$ cat src/rtl/datard.sv
// Packet read-out engine: turns one read command into consecutive SRAM reads.
// The fixed read latency is absorbed in a credit-controlled FIFO that streams sop/eop-framed words.
module datard #(
    parameter int rd_data_width        = 64,
    parameter int rd_address_width     = 17,
    parameter int rd_des_width         = 4,
    parameter int rd_pack_length_width = 8,
    parameter int rd_latency           = 2,
    parameter int fifo_depth           = 4
) (
    input  logic                            clk,
    input  logic                            rst,
    input  logic                            cmd_valid,
    output logic                            cmd_ready,
    input  logic [rd_address_width-1:0]     cmd_address,
    input  logic [rd_pack_length_width-1:0] cmd_length,
    input  logic [rd_des_width-1:0]         cmd_des_port,
    output logic                            sram_rd_en,
    output logic [rd_address_width-1:0]     sram_rd_addr,
    input  logic [rd_data_width-1:0]        sram_rd_data,
    output logic                            out_valid,
    input  logic                            out_ready,
    output logic [rd_data_width-1:0]        out_data,
    output logic                            out_sop,
    output logic                            out_eop,
    output logic [rd_des_width-1:0]         out_des_port,
    output logic                            busy
);

    typedef enum logic [1:0] {IDLE, READ, DRAIN} state_t;

    typedef struct packed {
        logic valid;
        logic sop;
        logic eop;
    } tag_t;

    localparam int ptr_width = (fifo_depth > 1) ? $clog2(fifo_depth) : 1;
    localparam int cnt_width = $clog2(fifo_depth + 1);
    localparam int sum_width = $clog2(fifo_depth + rd_latency + 1);

    state_t                          state, next_state;
    logic [rd_address_width-1:0]     addr;
    logic [rd_pack_length_width-1:0] remaining;
    logic [rd_des_width-1:0]         des_port;
    logic                            sop_pending;

    tag_t                            pipe [rd_latency];
    logic [rd_data_width-1:0]        fifo_data [fifo_depth];
    logic                            fifo_sop  [fifo_depth];
    logic                            fifo_eop  [fifo_depth];
    logic [ptr_width-1:0]            wr_ptr, rd_ptr;
    logic [cnt_width-1:0]            fifo_count;

    logic [sum_width-1:0]            inflight;
    logic                            credit;
    logic                            accept;
    logic                            issue;
    logic                            last_issue;
    logic                            push;
    logic                            pop;

    function automatic logic [ptr_width-1:0] ptr_inc(input logic [ptr_width-1:0] p);
        return (p == ptr_width'(fifo_depth - 1)) ? '0 : p + 1'b1;
    endfunction

    // Credit uses registered counts only, so a pop in this cycle frees nothing until the next one.
    // NOTE: every variable assigned in always_comb gets a default first, so no path can infer a latch.
    always_comb begin
        inflight = '0;
        for (int i = 0; i < rd_latency; i++) begin
            inflight = inflight + sum_width'(pipe[i].valid);
        end
    end

    assign credit     = (sum_width'(fifo_count) + inflight) < sum_width'(fifo_depth);
    assign accept     = cmd_valid && cmd_ready;
    assign issue      = sram_rd_en;
    assign last_issue = issue && (remaining == rd_pack_length_width'(1));
    assign push       = pipe[rd_latency-1].valid;
    assign pop        = out_valid && out_ready;

    // NOTE: sequential state uses non-blocking assignments so every register samples pre-edge values.
    always_ff @(posedge clk or negedge rst) begin
        if (!rst) begin
            state <= IDLE;
        end else begin
            state <= next_state;
        end
    end

    always_comb begin
        next_state = state;
        case (state)
            IDLE:    if (cmd_valid && (cmd_length != '0)) next_state = READ;
            READ:    if (last_issue) next_state = DRAIN;
            DRAIN:   if (pop && out_eop) next_state = IDLE;
            default: next_state = IDLE;
        endcase
    end

    always_comb begin
        cmd_ready  = (state == IDLE);
        busy       = (state != IDLE);
        sram_rd_en = (state == READ) && credit;
    end

    // A zero-length command is latched like any other but never leaves IDLE.
    always_ff @(posedge clk or negedge rst) begin
        if (!rst) begin
            addr        <= '0;
            remaining   <= '0;
            des_port    <= '0;
            sop_pending <= 1'b0;
        end else if (accept) begin
            addr        <= cmd_address;
            remaining   <= cmd_length;
            des_port    <= cmd_des_port;
            sop_pending <= 1'b1;
        end else if (issue) begin
            addr        <= addr + 1'b1;
            remaining   <= remaining - 1'b1;
            sop_pending <= 1'b0;
        end
    end

    always_ff @(posedge clk or negedge rst) begin
        if (!rst) begin
            for (int i = 0; i < rd_latency; i++) pipe[i] <= '0;
        end else begin
            pipe[0] <= '{valid: issue, sop: issue && sop_pending, eop: last_issue};
            for (int i = 1; i < rd_latency; i++) pipe[i] <= pipe[i-1];
        end
    end

    // NOTE: FIFO storage has no reset; only pointers and count are cleared, and the head is masked while empty.
    always_ff @(posedge clk) begin
        if (push) begin
            fifo_data[wr_ptr] <= sram_rd_data;
            fifo_sop[wr_ptr]  <= pipe[rd_latency-1].sop;
            fifo_eop[wr_ptr]  <= pipe[rd_latency-1].eop;
        end
    end

    always_ff @(posedge clk or negedge rst) begin
        if (!rst) begin
            wr_ptr     <= '0;
            rd_ptr     <= '0;
            fifo_count <= '0;
        end else begin
            if (push) wr_ptr <= ptr_inc(wr_ptr);
            if (pop)  rd_ptr <= ptr_inc(rd_ptr);
            case ({push, pop})
                2'b10:   fifo_count <= fifo_count + 1'b1;
                2'b01:   fifo_count <= fifo_count - 1'b1;
                default: fifo_count <= fifo_count;
            endcase
        end
    end

    assign out_valid    = (fifo_count != '0);
    assign out_data     = out_valid ? fifo_data[rd_ptr] : '0;
    assign out_sop      = out_valid && fifo_sop[rd_ptr];
    assign out_eop      = out_valid && fifo_eop[rd_ptr];
    assign out_des_port = des_port;
    assign sram_rd_addr = addr;

endmodule
$ cat config.mk
export PLATFORM = ihp-sg13g2
export DESIGN_NAME = datard
export DESIGN_NICKNAME = d
export VERILOG_FILES = /design/src/rtl/datard.sv
export SDC_FILE = /design/constraint.sdc
export NUM_CORES = 1
export LEC_CHECK = 0
export ABC_AREA = 1
export BUFFER_PORTS_ARGS = -buffer_cell sg13g2_buf_4
export CORE_AREA = 18 18 250 253
export DETAILED_ROUTE_END_ITERATION = 12
export DIE_AREA = 0 0 268 271
export GPL_TIMING_DRIVEN = 0
export PLACE_DENSITY = 0.72
export RECOVER_POWER = 50
export SLEW_MARGIN = 20
export SYNTH_ARGS = -nofsm -noshare
export SYNTH_HDL_FRONTEND = slang
export SYNTH_SLANG_ARGS = --single-unit
export TNS_END_PERCENT = 20
$ cat constraint.sdc
create_clock -name clk -period 1.8 [get_ports clk]
set_input_delay 0.36 -clock clk [delete_from_list [all_inputs] [get_ports clk]]
set_output_delay 0.36 -clock clk [all_outputs]
set_load 0.02 [all_outputs]
==> flow_metrics.py <==
metrics = {
    "clock_network": {
        "cts-root-buf": "buf_8",
        "hold_buffers": 0,
        "htreeDepth": 3,
        "insertion_delay_ns": 0.31,
        "cts_inserted_buffers": 48,
        "cts_tree": "done",
        "clockBufferDepth": 3,
        "cts.clk_slew.worst_paths_ns": 0.03,
        "cts.sinks": 309,
    },
    "timing": {
        "rsz0062_at_grt": "yes",
        "hold_viol": 0,
        "drv_fanout": 0,
        "fin_crit_sh_pct": 95.5,
        "setup_viol": 0,
        "fin_crit_ns": 1.72,
        "hold_ws_ns": 0.191,
        "fin_tns_setup_ns": 0,
        "slew_viol_final": 0,
        "slew_headroom_pct": 87.3,
        "fmax_mhz": 582,
        "finalClockSkew_ns": 0.00509,
        "worst_slew_pin_slew_ns": 0.319,
    },
    "die": {
        "core_area_um2": 53300,
        "die_w_um": 268,
        "n_tap_cell": 0,
        "initial_core_util_pct": 49.8,
        "die_h_um": 271,
        "rows": 61,
        "pin_count": 188,
        "die-area_um2": 72600,
    },
    "hold_path": {
        "min_from": "pipe[4]",
        "holdPathStages": 0,
        "hold_path_class": "flop to flop",
        "hold_path_end": "pipe[1]",
    },
    "synth": {
        "synth_seq_cells": 309,
        "yosysWarnings": 1,
        "ys_types": 24,
        "netlist_area_um2": 26600,
        "seq_area_frac_synth_pct": 57.0,
        "yosysTopAreaCellShare_pct": 57.0,
        "syn-instance-count": 1709,
        "syn_avg_cell_area_um2": 15.5,
        "synth_largest_area_cell": "dfrbpq_1",
        "synth_area_leaders": "dfrbpq_1 (57%), o21ai_1 (12%), nand2_1 (8.4%), a21oi_1 (5.0%), nand2b_1 (4.5%)",
    },
    "routing": {
        "routed_wl_um": 63600,
        "drt_iter0_markers": 807,
        "dr.pass1.iters": 5,
        "ant_nets": 0,
        "wl_per_cell_um": 27.2,
        "avgViaCountPerCell": 5.68,
        "drc": 0,
        "vias": 13251,
    },
    "run_status": {
        "status": "complete, no violations",
    },
    "setup_path": {
        "cp_data_arrival_time_ns": 1.36,
        "crit_path_end_kind": "primary output",
        "cp-start-kind": "flop",
        "reg2reg_slack_ns": 0.13,
        "reg2regPathDepth": 11,
        "startpoint": "rd_ptr[0]",
        "path_max_fanout": 8,
        "crit_slowest_cell": "dfrbpq_2",
        "r2r-end": "sram_rd_addr[16]",
        "worstPathCellList": "inv_8 -> buf_2 -> buf_8 -> buf_2 -> buf_8 -> o21ai_1 -> a21oi_2 -> buf_4",
        "crit_required_ns": 1.44,
        "r2r-start": "sram_rd_addr[3]",
        "critPathKind": "flop to primary output",
        "cpPeakStageDelay_ns": 0.23,
    },
    "grt": {
        "grt_max_degree": 9,
        "antenna_found_initial": 0,
        "grt_pass1_wl_um": 95800,
        "grt.overflow.total": 0,
        "grt_util_all_layers_pct": 11.2,
        "grt_pass1_vias": 13665,
    },
    "final_layout": {
        "finish.utilization_pct": 65.4,
        "design_area_um2": 34900,
        "nFillCells": 2667,
        "syn2layout_area_growth_pct": 31.3,
        "antenna_cells": 0,
        "final_cells": 2333,
        "drive_gt1_share_pct": 14.4,
        "layout.nets": 2430,
    },
    "power": {
        "irDropWorstVdd_mv": 27.8,
        "p_per_area_nw_per_um2": 961,
        "power_leakage_nw": 1400,
    },
    "placement": {
        "post_dp_cell_area_um2": 32100,
        "hpwl_um": 48500,
        "place.gp.congestion": 0.529,
        "port_buffers": 187,
        "dp.cells": 2281,
    },
    "run": {
        "drv_cap": 0,
    },
}
-- report_power, final --
| group | switching [W] | internal (W) |
|---|---|---|
| logic | 0.00744 | 0.00549 |
| registers | 0.00110 | 0.0139 |
| clock network | 0.00201 | 0.00363 |
| total | 0.0105 | 0.0230 |
-- flip-flops by register name, summed over array words and instances, names as in the netlist --
name / count
fifo_eop: 4
sram_rd_addr: 17
rd_ptr: 2
sop_pending: 1
pipe: 5
fifo_data: 256
push: 1
state: 2
out_des_port: 4
wr_ptr: 2
fifo_count: 3
remaining: 8
fifo_sop: 4
-- worst max-delay path, delay by kind of cell, from the launching register on --
kind | cells | cell delay, ns
DFF | 1 | 0.23
AOI/OAI and AO/OA | 2 | 0.26
buffers and inverters | 6 | 0.55
-- worst max path at each step --
| stage | endpoint | slack (ns) | cells past startpoint |
|---|---|---|---|
| 2_1_floorplan | sram_rd_addr[16] | 0.40 | 11 |
| 3_3_place_gp | out_data[0] | -0.19 | 7 |
| 3_5_place_dp | out_data[0] | -0.41 | 9 |
| 4_1_cts | out_data[6] | -0.004 | 8 |
| 5_1_grt | out_data[62] | -0.02 | 8 |
| 6_report | out_data[61] | 0.08 | 8 |
-- final cells by class --
cell class | count | area, um2 | area share, %
clock buffers | 50 | 2050 | 5.88
inverters | 177 | 989 | 2.84
tie cells | 264 | 1920 | 5.49
multi-input cells | 1102 | 9740 | 27.9
repair buffers | 314 | 4010 | 11.5
flip-flops and latches | 309 | 15100 | 43.4
plain buffers | 117 | 1020 | 2.92
-- cell families (layout without fill, tap and decap cells) --
kind of cell	Yosys count	in the layout	synth area share (%)
mux	4	4	0.273
buf+inv	297	658	6.91
simple gates	577	577	17.6
compound gates	511	511	17.7
flops	309	309	57.0
other cells	1	264	0.0273
xor+xnor	10	10	0.547
-- layout by cell type (no fill, tap or decap), drive strengths merged, types with 5 or more instances in the layout --
| cell | Yosys | final |
|---|---|---|
| a22oi | 7 | 7 |
| xnor2 | 6 | 6 |
| inv | 177 | 177 |
| tiehi | 1 | 264 |
| nand2b | 132 | 132 |
| nor4 | 5 | 5 |
| a221oi | 8 | 8 |
| o21ai | 349 | 349 |
| nand3 | 80 | 80 |
| dfrbpq | 309 | 309 |
| nand2 | 313 | 313 |
| a21oi | 147 | 147 |
| buf | 120 | 480 |
| nor2 | 37 | 37 |
-- metal layers --
metal | part of all wire [%] | wire [um] | vias to the layer above | track usage (%)
Metal1 | - | - | 6831 | -
Metal2 | 53 | 33900 | 6076 | 28.6
Metal3 | 43 | 27300 | 344 | 17.1
Metal4 | 3.8 | 2440 | 0 | 0.436
Metal5 | 0 | 0 | - | 0
-- synth_stat cells (all sizes together) --
cell      n
a221oi    8
a21oi   147
nand4     4
nor4      5
inv     177
buf     120
nor3      4
a22oi     7
nand2b  132
dfrbpq  309
tiehi     1
xor2      4
and3      1
mux2      4
xnor2     6
nand2   313
nand3    80
o21ai   349
and2      1
nor2     37
-- stage by stage --
stage | worst slack, ns | power [W]
6_report | 0.0817 | 0.0335
5_1_grt | -0.0174 | 0.0352
4_1_cts | -0.00427 | 0.0331
3_5_place_dp | -0.407 | 0.0268
3_3_place_gp | -0.191 | 0.0258
2_1_floorplan | 0.396 | 0.0214
-- what timing repair did --
action,in CTS,in global routing
resized for setup,128,65
pin swaps,8,24
setup buffers,3,3
setup endpoints to repair,120,129
Note: power is estimated with default switching activity, not from simulation.
